[config.mk]
export PLATFORM = ihp-sg13g2
export DESIGN_NAME = sigmoid_act_pipe
export DESIGN_NICKNAME = d
export VERILOG_FILES = /design/src/rtl/sigmoid_act_pipe_pkg.sv /design/src/rtl/sigmoid_act_pipe_rom.sv /design/src/rtl/sigmoid_act_pipe.sv
export SDC_FILE = /design/constraint.sdc
export NUM_CORES = 1
export LEC_CHECK = 0
export BUFFER_PORTS_ARGS = -buffer_cell sg13g2_buf_2
export CORE_ASPECT_RATIO = 1.25
export CORE_UTILIZATION = 50
export DETAILED_ROUTE_END_ITERATION = 8
export GPL_TIMING_DRIVEN = 0
export PLACE_DENSITY = 0.67
export SYNTH_ARGS = -nofsm -noshare
export SYNTH_HDL_FRONTEND = slang
export SYNTH_SLANG_ARGS = --single-unit
[constraint.sdc]
create_clock -name clk -period 6.2 [get_ports clk]
set_input_delay 0.62 -clock clk [delete_from_list [all_inputs] [get_ports clk]]
set_output_delay 0.62 -clock clk [all_outputs]
set_load 0.05 [all_outputs]
[src/rtl/sigmoid_act_pipe_pkg.sv]
// Shared definitions for the autoencoder activation unit: mode codes,
// default widths and the sigmoid table contents.
package sigmoid_act_pipe_pkg;

    localparam int ACT_DATA_W    = 16;
    localparam int ACT_FRAC_W    = 8;
    localparam int SIG_LUT_DEPTH = 112;
    localparam int SIG_LUT_W     = ACT_FRAC_W + 1;
    localparam int SIG_LUT_AW    = $clog2(SIG_LUT_DEPTH);

    typedef enum logic [1:0] {
        ACT_SIG_INTERP  = 2'b00,
        ACT_SIG_NEAREST = 2'b01,
        ACT_RELU        = 2'b10,
        ACT_PASS        = 2'b11
    } act_mode_e;

    // lut[i] = min(floor(sigmoid((i-56)/8) * 256), 255); generated for
    // FRAC_W=8, SEG_SHIFT=5, LUT_DEPTH=112.
    localparam logic [SIG_LUT_W-1:0] SIG_LUT_TABLE [0:SIG_LUT_DEPTH-1] = '{
        9'd0,   9'd0,   9'd0,   9'd0,   9'd0,   9'd0,   9'd0,   9'd0,    //   0
        9'd0,   9'd0,   9'd0,   9'd0,   9'd1,   9'd1,   9'd1,   9'd1,    //   8
        9'd1,   9'd1,   9'd2,   9'd2,   9'd2,   9'd3,   9'd3,   9'd4,    //  16
        9'd4,   9'd5,   9'd5,   9'd6,   9'd7,   9'd8,   9'd9,   9'd10,   //  24
        9'd12,  9'd13,  9'd15,  9'd17,  9'd19,  9'd21,  9'd24,  9'd27,   //  32
        9'd30,  9'd34,  9'd37,  9'd42,  9'd46,  9'd51,  9'd57,  9'd62,   //  40
        9'd68,  9'd75,  9'd82,  9'd89,  9'd96,  9'd104, 9'd112, 9'd120,  //  48
        9'd128, 9'd135, 9'd143, 9'd151, 9'd159, 9'd166, 9'd173, 9'd180,  //  56
        9'd187, 9'd193, 9'd198, 9'd204, 9'd209, 9'd213, 9'd218, 9'd221,  //  64
        9'd225, 9'd228, 9'd231, 9'd234, 9'd236, 9'd238, 9'd240, 9'd242,  //  72
        9'd243, 9'd245, 9'd246, 9'd247, 9'd248, 9'd249, 9'd250, 9'd250,  //  80
        9'd251, 9'd251, 9'd252, 9'd252, 9'd253, 9'd253, 9'd253, 9'd254,  //  88
        9'd254, 9'd254, 9'd254, 9'd254, 9'd254, 9'd255, 9'd255, 9'd255,  //  96
        9'd255, 9'd255, 9'd255, 9'd255, 9'd255, 9'd255, 9'd255, 9'd255   // 104
    };

    // Table lookup; callers guarantee idx < SIG_LUT_DEPTH.
    function automatic logic [SIG_LUT_W-1:0] sig_lut_entry(input logic [SIG_LUT_AW-1:0] idx);
        return SIG_LUT_TABLE[idx];
    endfunction

endpackage

[src/rtl/sigmoid_act_pipe_rom.sv]
// Dual-read-port sigmoid table with registered outputs and a shared read enable.
module sigmoid_lut_rom
    import sigmoid_act_pipe_pkg::*;
#(
    parameter int LUT_DEPTH = SIG_LUT_DEPTH,
    parameter int ENTRY_W   = SIG_LUT_W,
    parameter int ADDR_W    = $clog2(LUT_DEPTH)
) (
    input  logic               clk,
    input  logic               rst,
    input  logic               en,
    input  logic [ADDR_W-1:0]  addr_a,
    input  logic [ADDR_W-1:0]  addr_b,
    output logic [ENTRY_W-1:0] data_a,
    output logic [ENTRY_W-1:0] data_b
);

    logic [ENTRY_W-1:0] data_a_r;
    logic [ENTRY_W-1:0] data_b_r;

    // Out-of-range addresses read as zero so the table is never overrun.
    function automatic logic [ENTRY_W-1:0] read_entry(input logic [ADDR_W-1:0] addr);
        logic [ENTRY_W-1:0] val;
        if (int'(addr) < LUT_DEPTH) begin
            val = sig_lut_entry(addr);
        end else begin
            val = {ENTRY_W{1'b0}};
        end
        return val;
    endfunction

    // Registered read of both ports when the downstream stage loads.
    always_ff @(posedge clk or posedge rst) begin
        if (rst) begin
            data_a_r <= {ENTRY_W{1'b0}};
            data_b_r <= {ENTRY_W{1'b0}};
        end else if (en) begin
            data_a_r <= read_entry(addr_a);
            data_b_r <= read_entry(addr_b);
        end
    end

    assign data_a = data_a_r;
    assign data_b = data_b_r;

endmodule

[src/rtl/sigmoid_act_pipe.sv]
// Three-stage activation pipe: decode, table read, compute. Valid/ready
// handshake with full throughput; each stage loads when empty or advancing.
module sigmoid_act_pipe
    import sigmoid_act_pipe_pkg::*;
#(
    parameter int DATA_W    = ACT_DATA_W,
    parameter int FRAC_W    = ACT_FRAC_W,
    parameter int SEG_SHIFT = 5,
    parameter int LUT_DEPTH = SIG_LUT_DEPTH
) (
    input  logic              clk,
    input  logic              rst,
    input  logic              in_valid,
    output logic              in_ready,
    input  logic [DATA_W-1:0] in_data,
    input  logic [1:0]        in_mode,
    input  logic              in_last,
    output logic              out_valid,
    input  logic              out_ready,
    output logic [DATA_W-1:0] out_data,
    output logic              out_last
);

    localparam int IDX_W  = $clog2(LUT_DEPTH);
    localparam int ENT_W  = FRAC_W + 1;
    localparam int PROD_W = FRAC_W + 2 + SEG_SHIFT;
    localparam int HALF   = LUT_DEPTH / 2;
    localparam int signed RANGE_LIM = HALF * (2 ** SEG_SHIFT);
    localparam logic [ENT_W-1:0] SAT_HI   = ENT_W'((2 ** FRAC_W) - 1);
    localparam logic [IDX_W-1:0] LAST_IDX = IDX_W'(LUT_DEPTH - 1);

    // Valid chain and per-stage load enables.
    logic v1_r, v2_r, v3_r;
    logic en1_s, en2_s, en3_s;

    assign en3_s    = !v3_r || out_ready;
    assign en2_s    = !v2_r || en3_s;
    assign en1_s    = !v1_r || en2_s;
    assign in_ready = en1_s;

    // Stage 1 decode signals.
    logic signed [31:0]    x_ext_s;
    logic                  lo_s, hi_s;
    logic [IDX_W-1:0]      idx_s;
    logic [SEG_SHIFT-1:0]  frac_s;

    // Range flags, table index and segment fraction from the raw input.
    always_comb begin
        x_ext_s = {{(32-DATA_W){in_data[DATA_W-1]}}, in_data};
        lo_s    = x_ext_s < -RANGE_LIM;
        hi_s    = x_ext_s >= RANGE_LIM;
        idx_s   = IDX_W'((x_ext_s >>> SEG_SHIFT) + 32'(HALF));
        frac_s  = in_data[SEG_SHIFT-1:0];
    end

    logic                 lo1_r, hi1_r, last1_r;
    logic [IDX_W-1:0]     idx1_r;
    logic [SEG_SHIFT-1:0] frac1_r;
    act_mode_e            mode1_r;
    logic [DATA_W-1:0]    x1_r;

    // Stage 1 register: capture decoded beat.
    always_ff @(posedge clk or posedge rst) begin
        if (rst) begin
            v1_r    <= 1'b0;
            lo1_r   <= 1'b0;
            hi1_r   <= 1'b0;
            last1_r <= 1'b0;
            idx1_r  <= {IDX_W{1'b0}};
            frac1_r <= {SEG_SHIFT{1'b0}};
            mode1_r <= ACT_SIG_INTERP;
            x1_r    <= {DATA_W{1'b0}};
        end else if (en1_s) begin
            v1_r <= in_valid;
            if (in_valid) begin
                lo1_r   <= lo_s;
                hi1_r   <= hi_s;
                last1_r <= in_last;
                idx1_r  <= idx_s;
                frac1_r <= frac_s;
                mode1_r <= act_mode_e'(in_mode);
                x1_r    <= in_data;
            end
        end
    end

    // Stage 2: table read. The last entry's upper neighbour is the
    // saturation value, so the second port re-reads idx instead of idx+1.
    logic [IDX_W-1:0] addr_b_s;
    logic [ENT_W-1:0] a_s, b_rom_s;

    assign addr_b_s = (idx1_r == LAST_IDX) ? idx1_r : (idx1_r + IDX_W'(1));

    sigmoid_lut_rom #(
        .LUT_DEPTH (LUT_DEPTH),
        .ENTRY_W   (ENT_W),
        .ADDR_W    (IDX_W)
    ) u_rom (
        .clk    (clk),
        .rst    (rst),
        .en     (en2_s && v1_r),
        .addr_a (idx1_r),
        .addr_b (addr_b_s),
        .data_a (a_s),
        .data_b (b_rom_s)
    );

    logic                 lo2_r, hi2_r, end2_r, last2_r;
    logic [SEG_SHIFT-1:0] frac2_r;
    act_mode_e            mode2_r;
    logic [DATA_W-1:0]    x2_r;

    // Stage 2 register: sideband travelling alongside the table read.
    always_ff @(posedge clk or posedge rst) begin
        if (rst) begin
            v2_r    <= 1'b0;
            lo2_r   <= 1'b0;
            hi2_r   <= 1'b0;
            end2_r  <= 1'b0;
            last2_r <= 1'b0;
            frac2_r <= {SEG_SHIFT{1'b0}};
            mode2_r <= ACT_SIG_INTERP;
            x2_r    <= {DATA_W{1'b0}};
        end else if (en2_s) begin
            v2_r <= v1_r;
            if (v1_r) begin
                lo2_r   <= lo1_r;
                hi2_r   <= hi1_r;
                end2_r  <= (idx1_r == LAST_IDX);
                last2_r <= last1_r;
                frac2_r <= frac1_r;
                mode2_r <= mode1_r;
                x2_r    <= x1_r;
            end
        end
    end

    // Stage 3 compute.
    logic [ENT_W-1:0]         b_s;
    logic signed [ENT_W:0]    diff_s;
    logic signed [PROD_W-1:0] prod_s;
    logic [ENT_W-1:0]         interp_s;
    logic [ENT_W-1:0]         sig_s;
    logic [DATA_W-1:0]        y_s;

    // Linear interpolation between neighbouring table entries.
    always_comb begin
        b_s      = end2_r ? SAT_HI : b_rom_s;
        diff_s   = $signed({1'b0, b_s}) - $signed({1'b0, a_s});
        prod_s   = {{SEG_SHIFT{diff_s[ENT_W]}}, diff_s} * {{(ENT_W+1){1'b0}}, frac2_r};
        interp_s = a_s + ENT_W'(prod_s >>> SEG_SHIFT);
    end

    // Sigmoid value with saturation outside the table range.
    always_comb begin
        if (lo2_r) begin
            sig_s = {ENT_W{1'b0}};
        end else if (hi2_r) begin
            sig_s = SAT_HI;
        end else if (mode2_r == ACT_SIG_NEAREST) begin
            sig_s = a_s;
        end else begin
            sig_s = interp_s;
        end
    end

    // Per-beat mode select.
    always_comb begin
        y_s = {DATA_W{1'b0}};
        case (mode2_r)
            ACT_SIG_INTERP,
            ACT_SIG_NEAREST: y_s = {{(DATA_W-ENT_W){1'b0}}, sig_s};
            ACT_RELU:        y_s = x2_r[DATA_W-1] ? {DATA_W{1'b0}} : x2_r;
            ACT_PASS:        y_s = x2_r;
            default:         y_s = {DATA_W{1'b0}};
        endcase
    end

    logic [DATA_W-1:0] out_data_r;
    logic              out_last_r;

    // Output register; holds while downstream stalls.
    always_ff @(posedge clk or posedge rst) begin
        if (rst) begin
            v3_r       <= 1'b0;
            out_data_r <= {DATA_W{1'b0}};
            out_last_r <= 1'b0;
        end else if (en3_s) begin
            v3_r <= v2_r;
            if (v2_r) begin
                out_data_r <= y_s;
                out_last_r <= last2_r;
            end
        end
    end

    assign out_valid = v3_r;
    assign out_data  = out_data_r;
    assign out_last  = out_last_r;

endmodule

[ihp-sg13g2_excerpts/config.mk]
# Excerpt of ihp-sg13g2/config.mk
# The design's config.mk overrides what is set with ?=.
export DONT_USE_CELLS += \
sg13g2_lgcp_1 \
sg13g2_sighold \
sg13g2_slgcp_1 \
sg13g2_dfrbp_2
export CORE_MARGIN ?= 17.5
export PLACE_DENSITY ?= 0.65
export MIN_ROUTING_LAYER    ?= Metal2
export MAX_ROUTING_LAYER    ?= Metal5
[ihp-sg13g2_excerpts/tech.lef]
# Excerpt of ihp-sg13g2/lef/sg13g2_tech.lef
LAYER Metal2
  TYPE ROUTING ;
  DIRECTION VERTICAL ;
  PITCH 0.48 ;
  WIDTH 0.20 ;
END Metal2
LAYER Metal3
  TYPE ROUTING ;
  DIRECTION HORIZONTAL ;
  PITCH 0.42 ;
  WIDTH 0.20 ;
END Metal3
LAYER Metal4
  TYPE ROUTING ;
  DIRECTION VERTICAL ;
  PITCH 0.48 ;
  WIDTH 0.20 ;
END Metal4
LAYER Metal5
  TYPE ROUTING ;
  DIRECTION HORIZONTAL ;
  PITCH 0.42 ;
  WIDTH 0.20 ;
END Metal5
# Excerpt of ihp-sg13g2/lef/sg13g2_stdcell.lef
SITE CoreSite
  CLASS CORE ;
  SIZE 0.48 BY 3.78 ;
END CoreSite
[ihp-sg13g2_excerpts/setRC.tcl]
# Excerpt of ihp-sg13g2/setRC.tcl
# kohm/um and pF/um, for estimates until the routed wires are extracted.
set_layer_rc -layer Metal2 -resistance 2.53519E-03 -capacitance 1.69121E-04
set_layer_rc -layer Metal3 -resistance 1.54329E-03 -capacitance 1.82832E-04
set_layer_rc -layer Metal4 -resistance 6.31424E-04 -capacitance 1.66454E-04
set_layer_rc -layer Metal5 -resistance 6.84051E-04 -capacitance 8.57431E-05
set_wire_rc -signal -resistance 2.07259E-03 -capacitance 1.73072E-04
set_wire_rc -clock -resistance 2.48603E-03 -capacitance 1.44812E-04
[ihp-sg13g2_excerpts/cells.lib]
/* An excerpt, not the whole library; the values are those that the flow read. Cells: for some kinds
   of gate, the type with the most total area after synthesis of the first run. Some cells of the
   worst setup path after synthesis of the first run are included. Some of that path's arcs have
   their delay table, with only the index points near the path's slews and loads. Where several
   tables fit an arc's edges, the slowest sets its delay; tables that set no delay on this path are
   left out. Other cells, attributes and tables are omitted. */
/* ihp-sg13g2/lib/sg13g2_stdcell_typ_1p20V_25C.lib */
library (sg13g2_stdcell_typ_1p20V_25C) {
  delay_model : table_lookup;
  capacitive_load_unit (1,pf);
  leakage_power_unit : "1pW";
  time_unit : "1ns";
  voltage_unit : "1V";
  input_threshold_pct_fall : 50;
  input_threshold_pct_rise : 50;
  nom_temperature : 25;
  nom_voltage : 1.2;
  output_threshold_pct_fall : 50;
  output_threshold_pct_rise : 50;
  slew_lower_threshold_pct_fall : 20;
  slew_lower_threshold_pct_rise : 20;
  slew_upper_threshold_pct_fall : 80;
  slew_upper_threshold_pct_rise : 80;
  operating_conditions (sg13g2_stdcell_typ_1p20V_25C) {
    process : 1;
    temperature : 25;
    voltage : 1.2;
  }
  lu_table_template (TIMING_DELAY_7x7ds1) {
    variable_1 : input_net_transition;
    variable_2 : total_output_net_capacitance;
  }
  cell (sg13g2_a22oi_1) {
    area : 10.8486;
    pin (Y) {
      direction : "output";
      function : "!((A1*A2)+(B1*B2))";
      timing () {
        related_pin : "B2";
        timing_sense : negative_unate;
        timing_type : combinational;
        when : "(A1 * !A2)";
        cell_fall (TIMING_DELAY_7x7ds1) {
          index_1 ("0.0186, 0.0966");
          index_2 ("0.001, 0.0234");
          values ( \
            "0.0346027, 0.128508", \
            "0.0598503, 0.170419" \
          );
        }
      }
    }
    pin (A1) {
      direction : "input";
      capacitance : 0.00310361;
    }
    pin (A2) {
      direction : "input";
      capacitance : 0.00309569;
    }
    pin (B1) {
      direction : "input";
      capacitance : 0.00303787;
    }
    pin (B2) {
      direction : "input";
      capacitance : 0.00301539;
    }
  }
  cell (sg13g2_buf_4) {
    area : 14.5152;
    pin (X) {
      direction : "output";
      function : "A";
      timing () {
        related_pin : "A";
        timing_sense : positive_unate;
        timing_type : combinational;
        cell_fall (TIMING_DELAY_7x7ds1) {
          index_1 ("0.0186, 0.0966");
          index_2 ("0.001, 0.0936, 0.156");
          values ( \
            "0.0624446, 0.126646, 0.162059", \
            "0.0998451, 0.165055, 0.200625" \
          );
        }
      }
    }
    pin (A) {
      direction : "input";
      capacitance : 0.00370215;
    }
  }
  cell (sg13g2_dfrbpq_1) {
    area : 48.9888;
    cell_leakage_power : 510.516;
    pin (Q) {
      direction : "output";
      function : "IQ";
      timing () {
        related_pin : "CLK";
        timing_sense : non_unate;
        timing_type : rising_edge;
        cell_fall (TIMING_DELAY_7x7ds1) {
          index_1 ("0.0186, 0.0966, 0.174");
          index_2 ("0.001, 0.0234, 0.039");
          values ( \
            "0.154285, 0.209118, 0.243731", \
            "0.191894, 0.246853, 0.281603", \
            "0.217177, 0.272107, 0.306819" \
          );
        }
      }
    }
    pin (CLK) {
      direction : "input";
      capacitance : 0.00276968;
    }
    pin (D) {
      direction : "input";
      capacitance : 0.00141962;
    }
    pin (RESET_B) {
      direction : "input";
      capacitance : 0.00508666;
    }
    ff (IQ,IQN) {
      clear : "RESET_B'";
      clocked_on : "CLK";
      next_state : "D";
    }
  }
  cell (sg13g2_mux2_1) {
    area : 18.144;
    cell_leakage_power : 246.339;
    pin (X) {
      direction : "output";
      function : "(!S*A0)+(S*A1)";
    }
    pin (A0) {
      direction : "input";
      capacitance : 0.00278055;
    }
    pin (A1) {
      direction : "input";
      capacitance : 0.00288461;
    }
    pin (S) {
      direction : "input";
      capacitance : 0.00505031;
    }
  }
  cell (sg13g2_nand2_1) {
    area : 7.2576;
    cell_leakage_power : 81.2456;
    pin (Y) {
      direction : "output";
      function : "!(A*B)";
    }
    pin (A) {
      direction : "input";
      capacitance : 0.00288593;
    }
    pin (B) {
      direction : "input";
      capacitance : 0.00297812;
    }
  }
  cell (sg13g2_nand3_1) {
    area : 9.072;
    pin (Y) {
      direction : "output";
      function : "!(A*B*C)";
      timing () {
        related_pin : "B";
        timing_sense : negative_unate;
        timing_type : combinational;
        cell_fall (TIMING_DELAY_7x7ds1) {
          index_1 ("0.0186, 0.0966");
          index_2 ("0.001, 0.0234");
          values ( \
            "0.0533148, 0.188643", \
            "0.0793009, 0.223065" \
          );
        }
      }
    }
    pin (A) {
      direction : "input";
      capacitance : 0.00287977;
    }
    pin (B) {
      direction : "input";
      capacitance : 0.00300949;
    }
    pin (C) {
      direction : "input";
      capacitance : 0.00297917;
    }
  }
  cell (sg13g2_nor2_1) {
    area : 7.2576;
    cell_leakage_power : 82.9235;
    pin (Y) {
      direction : "output";
      function : "!(A+B)";
      timing () {
        related_pin : "A";
        timing_sense : negative_unate;
        timing_type : combinational;
        cell_fall (TIMING_DELAY_7x7ds1) {
          index_1 ("0.174, 0.3294, 0.6408");
          index_2 ("0.001, 0.0234, 0.039");
          values ( \
            "0.0665129, 0.158645, 0.202051", \
            "0.0866908, 0.21205, 0.267323", \
            "0.113926, 0.290583, 0.365769" \
          );
        }
      }
    }
    pin (A) {
      direction : "input";
      capacitance : 0.00304068;
    }
    pin (B) {
      direction : "input";
      capacitance : 0.00291906;
    }
  }
  cell (sg13g2_o21ai_1) {
    area : 9.072;
    cell_leakage_power : 126.64;
    pin (Y) {
      direction : "output";
      function : "!((A1+A2)*B1)";
    }
    pin (A1) {
      direction : "input";
      capacitance : 0.00337155;
    }
    pin (A2) {
      direction : "input";
      capacitance : 0.0033406;
    }
    pin (B1) {
      direction : "input";
      capacitance : 0.00320963;
    }
  }
  cell (sg13g2_or2_1) {
    area : 9.072;
    pin (X) {
      direction : "output";
      function : "(A+B)";
      timing () {
        related_pin : "B";
        timing_sense : positive_unate;
        timing_type : combinational;
        cell_rise (TIMING_DELAY_7x7ds1) {
          index_1 ("0.0186, 0.0966");
          index_2 ("0.001, 0.0234, 0.039");
          values ( \
            "0.0521907, 0.117816, 0.161141", \
            "0.0863646, 0.152687, 0.196159" \
          );
        }
      }
    }
    pin (A) {
      direction : "input";
      capacitance : 0.00246875;
    }
    pin (B) {
      direction : "input";
      capacitance : 0.00229712;
    }
  }
}
* Word-level counts from Yosys, hierarchy flattened *
Memories as Yosys holds them, arrays and structs flattened.
Index checks and enable logic that the tools add are counted.

word-level totals
  RAM bits = 0
  register bits = 98
  memories kept = 2
  memory bits (read-only) = 2304
  bits in latches = 0
  output and inout port bits = 19

operators by class
  $mul = 1
  muxes and demuxes = 13
  bitwise logic cells = 2
  divide/modulo/power cells = 0
  shift-type cells = 0
  add/sub/neg operators = 4
  order comparisons = 6
  reductions and logical operators = 12
  equality and inequality tests = 4

memories
  memory            depth  width  rd ports  clocked after memory_dff  write ports  RTL line                    source
  (name not given)  128    9      1         0                         0            sigmoid_act_pipe_pkg.sv:39  return SIG_LUT_TABLE[idx];
  (name not given)  128    9      1         0                         0            sigmoid_act_pipe_pkg.sv:39

operators with widths
  cell                    count
  $mux W9                 10
  $pmux W16 S3            1
  $ge A16 B12 Y1 const B  1
  $ge A8 B8 Y1 const B    2
  $lt A16 B12 Y1 const B  1
  $not A7 Y8              2
  $mux W15                1
  $lt A7 B7 Y1 const B    2
  $mul A10 B6 Y14         1
  $sub A9 B9 Y10          1
  $add A9 B9 Y9           1
  $add A7 B1 Y7 const B   1
  $add A7 B7 Y7 const B   1
  $eq A7 B7 Y1 const B    1
  $mux W7                 1
  $reduce_and A2 Y1       3
  $eq A2 B2 Y1 const B    2
  $logic_not A1 Y1        3
  $logic_or A1 B1 Y1      3
  $eq A2 B1 Y1 const B    1
  $logic_not A2 Y1        1
  $reduce_or A2 Y1        1
  $logic_and A1 B1 Y1     1

* Longest topological paths before layout *
Gate-level depths: netlist of the first run.

  word-level depth = 8
  depth in mapped cells = 28
  depth with buffers taken out = 21

* Hierarchy *
From an unflattened synthesis of the first run, not the netlist that was laid out.

second synthesis, totals
  cell total of the unflattened synthesis = 1337
  area total of the unflattened synthesis = 16848.8 µm²

by module, submodules not included
  module            area each (µm²)  cells an instance  seq. area each (µm²)  instances
  sigmoid_act_pipe  12685.2          980                3282.2                1
  sigmoid_lut_rom   4163.6           357                783.8                 1

* Worst setup path after synthesis of the first run *
OpenSTA, ideal clock, no wires.

  path type = register -> register
  start point = register u_rom.data_b_r[1], in the netlist u_rom.data_b[1]
  end point = register out_data_r[7], in the netlist out_data[7]
  required time = 6065 ps
  setup time = 135 ps
  arrival time = 3454 ps
  period minus slack after synthesis = 3588 ps
  stages on the path, launching flop included = 27
  slack = 2612 ps
  cells stage by stage = dfrbpq_1 > buf_4 > nand2b_1 > a221oi_1 > buf_4 > or2_1 > buf_2 > a22oi_1 > buf_4 > xnor2_1 > a221oi_1 > or3_1 > a21o_1 > a221oi_1 > xor2_1 > nor2_1 > or4_1 > buf_2 > mux2_1 > nand3_1 > xor2_1 > buf_1 > nor2b_2 > o21ai_1 > a21oi_2 > mux2_1 > nor4_2

on the way
  longest elaborated chain between the ends = 8

ends and longest elaborated chain
  what                      RTL line                    source
  start: declaration        sigmoid_act_pipe_rom.sv:19  logic [ENTRY_W-1:0] data_b_r;
  start signal: assignment  sigmoid_act_pipe_rom.sv:36  data_b_r <= {ENTRY_W{1'b0}};
  start signal: assignment  sigmoid_act_pipe_rom.sv:39  data_b_r <= read_entry(addr_b);
  $mux W9                   sigmoid_act_pipe.sv:148     b_s = end2_r ? SAT_HI : b_rom_s;
  $sub A9 B9 Y10            sigmoid_act_pipe.sv:149     diff_s = $signed({1'b0, b_s}) - $signed({1'b0, a_s});
  $mul A10 B6 Y14           sigmoid_act_pipe.sv:150     prod_s = {{SEG_SHIFT{diff_s[ENT_W]}}, diff_s} * {{(ENT_W+1){1'b0}}, frac2_r};
  $add A9 B9 Y9             sigmoid_act_pipe.sv:151     interp_s = a_s + ENT_W'(prod_s >>> SEG_SHIFT);
  $mux W9                   sigmoid_act_pipe.sv:160     end else if (mode2_r == ACT_SIG_NEAREST) begin
  $mux W9                   sigmoid_act_pipe.sv:158     end else if (hi2_r) begin
  $mux W9                   sigmoid_act_pipe.sv:156     if (lo2_r) begin
  $pmux W16 S3              sigmoid_act_pipe.sv:170     case (mode2_r)
  end signal: assignment    sigmoid_act_pipe.sv:186     out_data_r <= {DATA_W{1'b0}};
  end signal: assignment    sigmoid_act_pipe.sv:191     out_data_r <= y_s;
  end: declaration          sigmoid_act_pipe.sv:179     logic [DATA_W-1:0] out_data_r;

No other way between the ends.
A chain may end at the register's enable or synchronous reset.

* Worst setup path after layout of the first run *
  start point = register end2_r
  end point = register out_data_r[7], in the netlist out_data[7]

on the way
  longest elaborated chain between the ends = 8

ends and longest elaborated chain
  what                      RTL line                 source
  start: declaration        sigmoid_act_pipe.sv:108  logic lo2_r, hi2_r, end2_r, last2_r;
  start signal: assignment  sigmoid_act_pipe.sv:129  end2_r <= (idx1_r == LAST_IDX);
  $mux W9                   sigmoid_act_pipe.sv:148
  $sub A9 B9 Y10            sigmoid_act_pipe.sv:149
  $mul A10 B6 Y14           sigmoid_act_pipe.sv:150
  $add A9 B9 Y9             sigmoid_act_pipe.sv:151
  $mux W9                   sigmoid_act_pipe.sv:160
  $mux W9                   sigmoid_act_pipe.sv:158
  $mux W9                   sigmoid_act_pipe.sv:156
  $pmux W16 S3              sigmoid_act_pipe.sv:170

No other way between the ends.

* Use of the excerpt's cells after synthesis of the first run *
cells by type
  cell                           count  total area (µm²)
  dfrbpq_1                       83     4066.1
  o21ai_1                        169    1533.2
  nand2_1                        156    1132.2
  mux2_1                         54     979.8
  nor2_1                         117    849.1
  a22oi_1                        52     564.1
  nand3_1                        34     308.4
  or2_1                          20     181.4
  buf_4                          9      130.6
  types not in the excerpt (26)  582    5929.5
  total                          1276   15674.5

* Cell delays on the worst setup path before layout of the first run *
OpenSTA, ideal clock, no wires.

launch
  path type = register -> register
  clock arrival at the launching flip-flop = 0.0000 ns

arc by arc
  cell            timing arc  transitions  input slew (ns)  load capacitance (pF)  arc delay (ns)  output arrival (ns)
  dfrbpq_1        CLK->Q      rise->fall   0.0000           0.0036                 0.1515          0.1515
  buf_4           A->X        fall->fall   0.0218           0.0237                 0.0797          0.2313
  nand2b_1        A_N->Y      fall->fall   0.0330           0.0058                 0.0893          0.3205
  a221oi_1        B2->Y       fall->rise   0.0495           0.0039                 0.1444          0.4649
  buf_4           A->X        rise->rise   0.1189           0.0242                 0.1405          0.6054
  or2_1           B->X        rise->rise   0.0450           0.0027                 0.0687          0.6741
  buf_2           A->X        rise->rise   0.0251           0.0203                 0.0887          0.7628
  a22oi_1         B2->Y       rise->fall   0.0526           0.0036                 0.0571          0.8199
  buf_4           A->X        fall->fall   0.0593           0.0269                 0.1000          0.9200
  xnor2_1         A->Y        fall->rise   0.0364           0.0254                 0.2054          1.1254
  a221oi_1        A2->Y       rise->fall   0.2534           0.0055                 0.1551          1.2804
  or3_1           C->X        fall->fall   0.1077           0.0078                 0.1676          1.4480
  [3 not listed]  -           -            -                -                      -               -
  nor2_1          A->Y        rise->fall   0.2292           0.0054                 0.0939          2.1064
  or4_1           A->X        fall->fall   0.0643           0.0026                 0.2078          2.3142
  buf_2           A->X        fall->fall   0.0408           0.0242                 0.1027          2.4170
  mux2_1          S->X        fall->rise   0.0498           0.0031                 0.1354          2.5524
  nand3_1         B->Y        rise->fall   0.0338           0.0050                 0.0832          2.6356
  xor2_1          B->X        fall->rise   0.0687           0.0023                 0.0752          2.7107
  buf_1           A->X        rise->rise   0.0673           0.0298                 0.1546          2.8653
  nor2b_2         B_N->Y      rise->rise   0.1299           0.0065                 0.1439          3.0091
  o21ai_1         A2->Y       rise->fall   0.0488           0.0059                 0.0698          3.0790
  a21oi_2         A1->Y       fall->rise   0.0588           0.0102                 0.0834          3.1624
  mux2_1          S->X        rise->fall   0.0694           0.0057                 0.1743          3.3367
  nor4_2          B->Y        fall->rise   0.0434           0.0014                 0.1169          3.4536

end of the path
  arrival time = 3.4536 ns
  required time = 6.0655 ns
  slack = 2.6118 ns

==> run summary, run 1 <==
die height = 233 µm
critical path depth = 30
maximum root-to-sink buffer count = 2
max cap viols = 0
Area contributors post-synth = dfrbpq_1 (26%), o21ai_1 (9.8%), nand2_1 (7.2%), mux2_1 (6.3%), nor2_1 (5.4%)
fin crit share = 0.745
Clock Latency Late Sink = 0.29 ns
CP Launch Type = register
hold_buf cts = 0
slew margin rel. = 0.838
DR WL/cell = 27.8 µm
HPWL Detailed = 32500 µm
synthesized flop and latch total = 83
CTS root buf = buf_8
flop-to-flop setup slack = 1.58 ns
layout cell share with drive strength beyond 1 = 0.0625
FMAX = 216 MHz
Worst Skew = 0.00676 ns
Worst EP required = 6.36 ns
most frequent cells after synthesis = o21ai_1 (169), nand2_1 (156), nor2_1 (117)
synthesis-to-layout area growth = 11.9%
Buf/Inv on CP = 10
RSZ-0062 raised after global routing = no
Crit. End Element = register
worst r2r path cells = 30
Worst Path Max Fanout = 8
register area share after synthesis = 0.259
Mean Syn Cell Area = 12.3 µm²
IO Port Bufs = 41
crit path launch = end2_r
CTS resizes = 0
TNS Setup = 0 ns
number of global-route vias before repair = 9371
die area = 45000 µm²
via density per instance = 7.02
fin. max-slew vios = 0
Tapcells = 0
total gr overflow = 0
nets = 1452
Final Hold Vio Count = 0
die span in x = 193 µm
Finish-stage setup viols = 0
TritonCTS clock tree = done
crit path DAT = 4.78 ns
syn nets = 1299
Post-Syn Area = 15700 µm²
CP delay by family, top = buffers and inverters
Slew @ Worst Pin = 0.407 ns
Worst Path Class, Setup = register to register
outcome = finished with violations
Yosys Warn Count = 1
CP most frequent cell = buf_1
worst hold path type = register to register
Cells after Synth = 1276
DR pass1 iterations = 7
Antenna Nets Post-Route = 0
postcts setup bufs = 0
Via Count = 10109
initial antenna violation count = 0
Min Clock Period, post-route = 4.62 ns
FF-to-FF Start = end2_r
I/O pins = 42
Routed WL = 40000 µm
TritonCTS Buffers = 17
area leader, netlist = dfrbpq_1
filler cell count = 1863
Synth Flop Type = dfrbpq_1
top-count cell post-synth = o21ai_1
Core Area = 31000 µm²
initial cell density of the core = 0.505
row count = 52
worst setup path end = out_data[7]
first-pass GRT wire length = 61900 µm
failing checks = fanout limit
H-tree Lvls = 4
Max stage delay on crit path = 0.28 ns
Synth top area share = 0.259
CP max-delay cell = xnor2_1
Post-route DRC = 0
largest net degree at the start of global routing = 17
GRT Total Usage = 0.117
count of cell types in the netlist = 35
max-fanout violation count = 1
CTS clk-pin slew, worst paths = 0.03 ns
# diodes = 0
reg2reg end = out_data[7]
DR iter-0 viols = 962
gpl congestion = 0.542
clk sinks = 83
layer usage:
| layer | GRT usage | wire length, µm |
|---|---|---|
| Metal4 | 0.0204 | 5000 |
| Metal3 | 0.159 | 15300 |
| Metal2 | 0.304 | 19600 |
| Metal5 | 0.000395 | 87 |
how the worst min path moves through the flow:
stage | depth (start not counted) | slack (ns) | startpoint | to
floorplan | 2 | 0.26 | lo1_r | lo1_r
global placement | 2 | 0.27 | x1_r[4] | x2_r[4]
detailed placement | 2 | 0.27 | x1_r[4] | x2_r[4]
CTS | 2 | 0.28 | out_data[15] | out_data[15]
global route | 2 | 0.30 | x1_r[4] | x2_r[4]
finish | 2 | 0.28 | out_data[1] | out_data[1]
metrics by stage:
step / setup WS [ns] / hold WS (ns) / instances / util / area, µm²
after detailed placement: 1.69 / 0.275 / 1410 / 0.539 / 16700
final: 1.58 / 0.281 / 1440 / 0.565 / 17500
after CTS: 1.66 / 0.284 / 1440 / 0.565 / 17500
after global routing: 1.29 / 0.297 / 1440 / 0.565 / 17500
after floorplan: 2.61 / 0.262 / 1276 / - / 15700
after global placement: 2.00 / 0.273 / 1317 / 0.517 / 16000
layout make-up:
cell class	count	area, µm²	area share
Timing Repair Buffer	134	1050	0.0597
Clock buffer	17	749	0.0427
Sequential cell	83	4070	0.232
Buffer	112	913	0.0520
Multi-Input combinational cell	1032	10400	0.595
Inverter	49	267	0.0152
Clock inverter	13	70.8	0.00403
cells by family after synthesis:
| family | Yosys count | synth area share |
|---|---|---|
| simple gates | 531 | 0.294 |
| compound gates | 389 | 0.255 |
| buf+inv | 161 | 0.0752 |
| flops | 83 | 0.259 |
| xor+xnor | 58 | 0.0537 |
| mux | 54 | 0.0625 |
sequential cells by signal, summed over array words and instances, names as in the netlist, 2 cells and up:
| register | cells |
|---|---|
| out_data | 16 |
| x2_r | 12 |
| x1_r | 9 |
| u_rom.data_a | 8 |
| u_rom.data_b | 8 |
| idx1_r | 7 |
| frac1_r | 4 |
| frac2_r | 4 |
| mode1_r | 2 |
| mode2_r | 2 |
cell usage in the layout (no fill, tap or decap), types with 20 or more instances in the layout:
cell type / instances
nand2b_1: 33
mux2_1: 54
nand3_1: 34
inv_1: 62
or2_1: 20
buf_1: 185
a21o_1: 39
nand2_1: 156
a21oi_1: 86
dfrbpq_1: 83
o21ai_1: 169
nor2b_1: 26
xnor2_1: 39
a22oi_1: 52
and2_1: 32
nor2_1: 117
a221oi_1: 40
nor3_1: 29
buf_2: 51
worst register-to-register path, delay by kind of cell (launching register included):
| kind | cells | stage delay [ns] |
|---|---|---|
| buf+inv | 10 | 1.43 |
| xor+xnor | 4 | 0.76 |
| mux | 2 | 0.33 |
| compound gates | 5 | 0.49 |
| simple gates | 9 | 1.27 |
| flops | 1 | 0.21 |
Power of run 1 is left out: the tool's default activity adds up to more than one toggle a clock period on the data nets, which glitch-free logic cannot reach.
==> inputs of run 2 (changes only) <==
--- a/config.mk
+++ b/config.mk
@@ -10,7 +10,7 @@
 export CORE_UTILIZATION = 50
 export DETAILED_ROUTE_END_ITERATION = 8
 export GPL_TIMING_DRIVEN = 0
-export PLACE_DENSITY = 0.67
+export PLACE_DENSITY = 0.7
 export SYNTH_ARGS = -nofsm -noshare
 export SYNTH_HDL_FRONTEND = slang
 export SYNTH_SLANG_ARGS = --single-unit
==> constraint.sdc (replaced) <==
create_clock -name clk -period 4.1 [get_ports clk]
set_input_delay 0.41 -clock clk [delete_from_list [all_inputs] [get_ports clk]]
set_output_delay 0.41 -clock clk [all_outputs]
set_load 0.05 [all_outputs]
==> run 2 against run 1 <==
The run still ends with fanout limit unresolved; first-iteration DRC count is 14% higher; critical path depth did not move; worst setup slack lost 1.5 ns; largest cell class unchanged; critical endpoint unchanged; via count increased by 6.2%.
==> run summary, run 2 (synthesized netlist as in run 1, its figures left out) <==
outcome = finished with violations
failing checks = fanout limit
max FFs per register = 16
FMAX = 250 MHz
commonest non-fill, non-tap cell in the layout = buf_1
Core Area = 31000 µm²
max-fanout violation count = 1
Worst EP required = 4.26 ns
HPWL Detailed = 32100 µm
Buf/Inv on CP = 10
H-tree Lvls = 4
final instance area = 18800 µm²
initial cell density of the core = 0.505
slew margin rel. = 0.843
flop-to-flop setup slack = 0.10 ns
TritonCTS clock tree = done
DR WL/cell = 27.1 µm
Multi-input gate area = 10600 µm²
clk sinks = 83
CP Launch Type = register
GRT Total Usage = 0.116
Routed WL = 41600 µm
via density per instance = 6.98
filler cell count = 1739
dpl cell area = 16700 µm²
DR iter-0 viols = 1099
CTS clk-pin slew, worst paths = 0.03 ns
fin. max-slew vios = 0
FF-to-FF Start = end2_r
Max stage delay on crit path = 0.21 ns
CP delay by family, top = compound AO/OA/AOI/OAI gates
IO Port Bufs = 41
Reg area = 4070 µm²
fin crit share = 0.975
worst r2r path cells = 30
die area = 45000 µm²
Worst Skew = 0.00891 ns
Clock Latency Late Sink = 0.29 ns
max cap viols = 0
Worst Path Class, Setup = register to register
crit path launch = end2_r
Final Hold Vio Count = 0
die span in x = 193 µm
DR WL Metal3 = 15700 µm
maximum root-to-sink buffer count = 2
CP most frequent cell = buf_4
Via Count = 10732
number of global-route vias before repair = 9563
initial antenna violation count = 0
nets = 1550
CP max-delay cell = nand4_1
Min Clock Period, post-route = 4.00 ns
TritonCTS Buffers = 17
worst setup path end = out_data[7]
DR pass1 iterations = 5
total gr overflow = 0
largest net degree at the start of global routing = 17
# diodes = 0
I/O pins = 42
top layer reached by signal wires = Metal5
Slew @ Worst Pin = 0.394 ns
CTS root buf = buf_8
Post-route DRC = 0
Finish-stage setup viols = 0
first-pass GRT wire length = 61900 µm
Antenna Nets Post-Route = 0
Metal2 WL = 19800 µm
die height = 233 µm
worst hold path type = register to register
critical path depth = 30
Crit. End Element = register
Tapcells = 0
gpl congestion = 0.531
crit path DAT = 4.16 ns
Worst Path Max Fanout = 8
synthesis-to-layout area growth = 19.7%
Metal4 routed WL = 5990 µm
reg2reg end = out_data[7]
Min Hold Slack = 0.283 ns
layout cell share with drive strength beyond 1 = 0.111
most frequent cells in the layout = buf_1 (249), o21ai_1 (169), nand2_1 (147)
row count = 52
run 2: how the worst min path moves through the flow:
stage | from | slack [ns] | end | cells past startpoint
floorplan | lo1_r | 0.26 | lo1_r | 2
global placement | out_data[1] | 0.27 | out_data[1] | 2
detailed placement | out_data[0] | 0.28 | out_data[0] | 2
CTS | in_valid | 0.28 | v1_r | 2
global route | in_valid | 0.28 | v1_r | 2
finish | out_data[15] | 0.28 | out_data[15] | 2
run 2: routing by layer:
metal	vias up	global-route usage
Metal5	-	0
Metal3	750	0.158
Metal1	5072	-
Metal4	32	0.0214
Metal2	4878	0.301
run 2: cell type report:
cell class / count / area share
inverters: 49 / 0.0147
multi-input cells: 1032 / 0.566
flip-flops and latches: 83 / 0.217
repair buffers: 238 / 0.109
plain buffers: 106 / 0.0493
clock inverters: 13 / 0.00377
clock buffers: 17 / 0.0399
run 2: stage by stage:
stage	worst slack, ns	cells	TNS (ns)	util
2_1_floorplan	0.512	1276	0	-
3_3_place_gp	-0.0915	1317	-0.129	0.517
3_5_place_dp	-0.446	1410	-1.26	0.539
4_1_cts	0.00318	1461	0	0.574
5_1_grt	-0.142	1538	-0.355	0.604
6_report	0.102	1538	0	0.604
run 2: worst min-delay path, delay by kind of cell (launching register included):
family          cells  cell delay, ns
flops               1            0.17
compound gates      1            0.04
simple gates        1            0.04
run 2: repair_timing:
action / CTS / global route
cloned: 0 / 0
setup buffers: 22 / 82
endpoints found under the setup margin: 4 / 4
hold buffers: 0 / 0
pin swaps: 19 / 68
gates resized for setup: 25 / 75
Power of run 2 is left out for the same reason.
==> inputs of run 3 (changes only) <==
--- a/config.mk
+++ b/config.mk
@@ -5,12 +5,14 @@
 export SDC_FILE = /design/constraint.sdc
 export NUM_CORES = 1
 export LEC_CHECK = 0
+export ABC_AREA = 1
 export BUFFER_PORTS_ARGS = -buffer_cell sg13g2_buf_2
 export CORE_ASPECT_RATIO = 1.25
 export CORE_UTILIZATION = 50
 export DETAILED_ROUTE_END_ITERATION = 8
 export GPL_TIMING_DRIVEN = 0
-export PLACE_DENSITY = 0.7
+export PLACE_DENSITY = 0.71
+export SETUP_SLACK_MARGIN = 0.2
 export SYNTH_ARGS = -nofsm -noshare
 export SYNTH_HDL_FRONTEND = slang
 export SYNTH_SLANG_ARGS = --single-unit
==> run 3 against run 2 <==
The flow still finishes with violations (fanout limit); synthesized cell count fell by 15%; wire length fell by 31%; hold slack improved by 0.0040 ns; area after synthesis fell by 19%; global-route usage fell by 1.7 points; sequential share of layout area rose by 6.1 points; fmax rose by 8.5%; critical path depth rose by 7; final cell count fell by 20%; die area fell by 16%.
==> run summary, run 3 <==
count of cell types in the netlist = 33
Worst Path Max Fanout = 8
layout cell share with drive strength beyond 1 = 0.137
Routed WL = 28800 µm
Mean Syn Cell Area = 11.8 µm²
die span in x = 178 µm
Worst EP required = 4.27 ns
max FFs per register = 16
filler cell count = 1457
max cap viols = 0
Worst Skew = 0.00944 ns
Final Hold Vio Count = 0
HPWL Detailed = 22900 µm
Metal4 routed WL = 2240 µm
final cell count without fillers = 1231
Post-route DRC = 0
max-fanout violation count = 1
number of global-route vias before repair = 7107
Antenna Nets Post-Route = 0
CP most frequent cell = nand2_2
CTS clk-pin slew, worst paths = 0.03 ns
Post-Syn Area = 12800 µm²
I/O pins = 42
Reg area = 4070 µm²
Finish-stage setup viols = 0
initial antenna violation count = 0
hold path startpoint = frac1_r[2]
hold_buf cts = 0
Clock Latency Late Sink = 0.30 ns
area leader, netlist = dfrbpq_1
Slew @ Worst Pin = 0.575 ns
via density per instance = 6.29
die area = 38000 µm²
Synth top area share = 0.319
DR WL Metal3 = 10800 µm
fin. max-slew vios = 0
Synth Flop Type = dfrbpq_1
TNS Setup = 0 ns
CTS root buf = buf_8
TritonCTS clock tree = done
first-pass GRT wire length = 44200 µm
Max stage delay on crit path = 0.20 ns
Cells after Synth = 1083
most frequent cells after synthesis = nand2_1 (196), inv_1 (139), nand3_1 (118)
Via Count = 7742
CP Launch Type = register
largest net degree at the start of global routing = 17
Area contributors post-synth = dfrbpq_1 (32%), nand2_1 (11%), nand3_1 (8.4%), o21ai_1 (7.9%), nor2_1 (6.0%)
Min Clock Period, post-route = 3.69 ns
DR iter-0 viols = 593
# diodes = 0
crit path DAT = 3.86 ns
worst hold path type = register to register
die height = 214 µm
gpl congestion = 0.511
slew margin rel. = 0.771
synthesis-to-layout area growth = 14.7%
DR WL/cell = 23.4 µm
row count = 46
RSZ-0062 raised after global routing = no
maximum root-to-sink buffer count = 2
clk sinks = 83
commonest non-fill, non-tap cell in the layout = nand2_1
synthesized flop and latch total = 83
most frequent cells in the layout = nand2_1 (182), inv_1 (149), nand3_1 (118)
Multi-input gate area = 7600 µm²
top layer reached by signal wires = Metal5
Crit. End Element = register
Core Area = 24800 µm²
crit path launch = end2_r
Tapcells = 0
IO Port Bufs = 41
H-tree Lvls = 4
Min Hold Slack = 0.287 ns
GRT Total Usage = 0.0997
total gr overflow = 0
nets = 1243
FF-to-FF Start = end2_r
initial cell density of the core = 0.515
placed cells = 1167
register area share after synthesis = 0.319
outcome = finished with violations
syn nets = 1106
CP max-delay cell = dfrbpq_2
fin crit share = 0.899
Metal2 WL = 15800 µm
TritonCTS Buffers = 17
failing checks = fanout limit
top-count cell post-synth = nand2_1
Worst Path Class, Setup = register to register
Yosys Warn Count = 1
FMAX = 271 MHz
DR pass1 iterations = 4
## run 3: final timing paths
check / slack (ns) / endpoint / cells past startpoint
max in group asynchronous: 2.76 / mode2_r[1] / 6
worst min register to register: 0.29 / frac2_r[2] / 2
worst min-delay path: 0.29 / frac2_r[2] / 2
min in group asynchronous: 0.71 / u_rom.data_b[7] / 4
worst max register to register: 0.41 / out_data[7] / 37
worst max-delay path: 0.41 / out_data[7] / 37
## run 3: area by class of cell
class	instances	area share
inverter	148	0.0565
multi-input combinational	816	0.519
clock buffer	17	0.0512
buffer	36	0.0247
timing repair buffer	118	0.0656
sequential	83	0.278
clock inverter	13	0.00483
## run 3: kinds of logic after synthesis
logic type / synth area share
XOR/XNOR: 0.0546
buffers and inverters: 0.0927
AO/OA/AOI/OAI: 0.154
AND/OR/NAND/NOR: 0.362
flip-flops: 0.319
multiplexers: 0.0185
## run 3: what timing repair did
action / in CTS / in global routing
resized for setup: 0 / 30
setup buffers: 2 / 32
setup endpoints to repair: 1 / 3
pin swaps: 1 / 36
## run 3: layer usage
layer   up-vias  track usage
Metal5        -            0
Metal4        2      0.00553
Metal3      313        0.135
Metal2     3554        0.273
Metal1     3873            -
## run 3: worst max-delay path: cells and delay by family (launching register included)
| kind | cells | cell delay (ns) |
|---|---|---|
| and+or+nand+nor | 26 | 2.21 |
| xor gates and xnor gates | 4 | 0.49 |
| buffers and inverters | 4 | 0.38 |
| AOI/OAI and AO/OA | 3 | 0.28 |
| DFF | 1 | 0.20 |
## run 3: through the flow
step | worst slack (ns) | cell area, µm² | utilization
finish | 0.415 | 14600 | 0.591
global route | 0.158 | 14600 | 0.591
CTS | 0.278 | 14300 | 0.576
detailed placement | 0.213 | 13400 | 0.543
global placement | 0.450 | 13100 | 0.530
floorplan | 1.09 | 12800 | -
Power of run 3 is left out for the same reason.
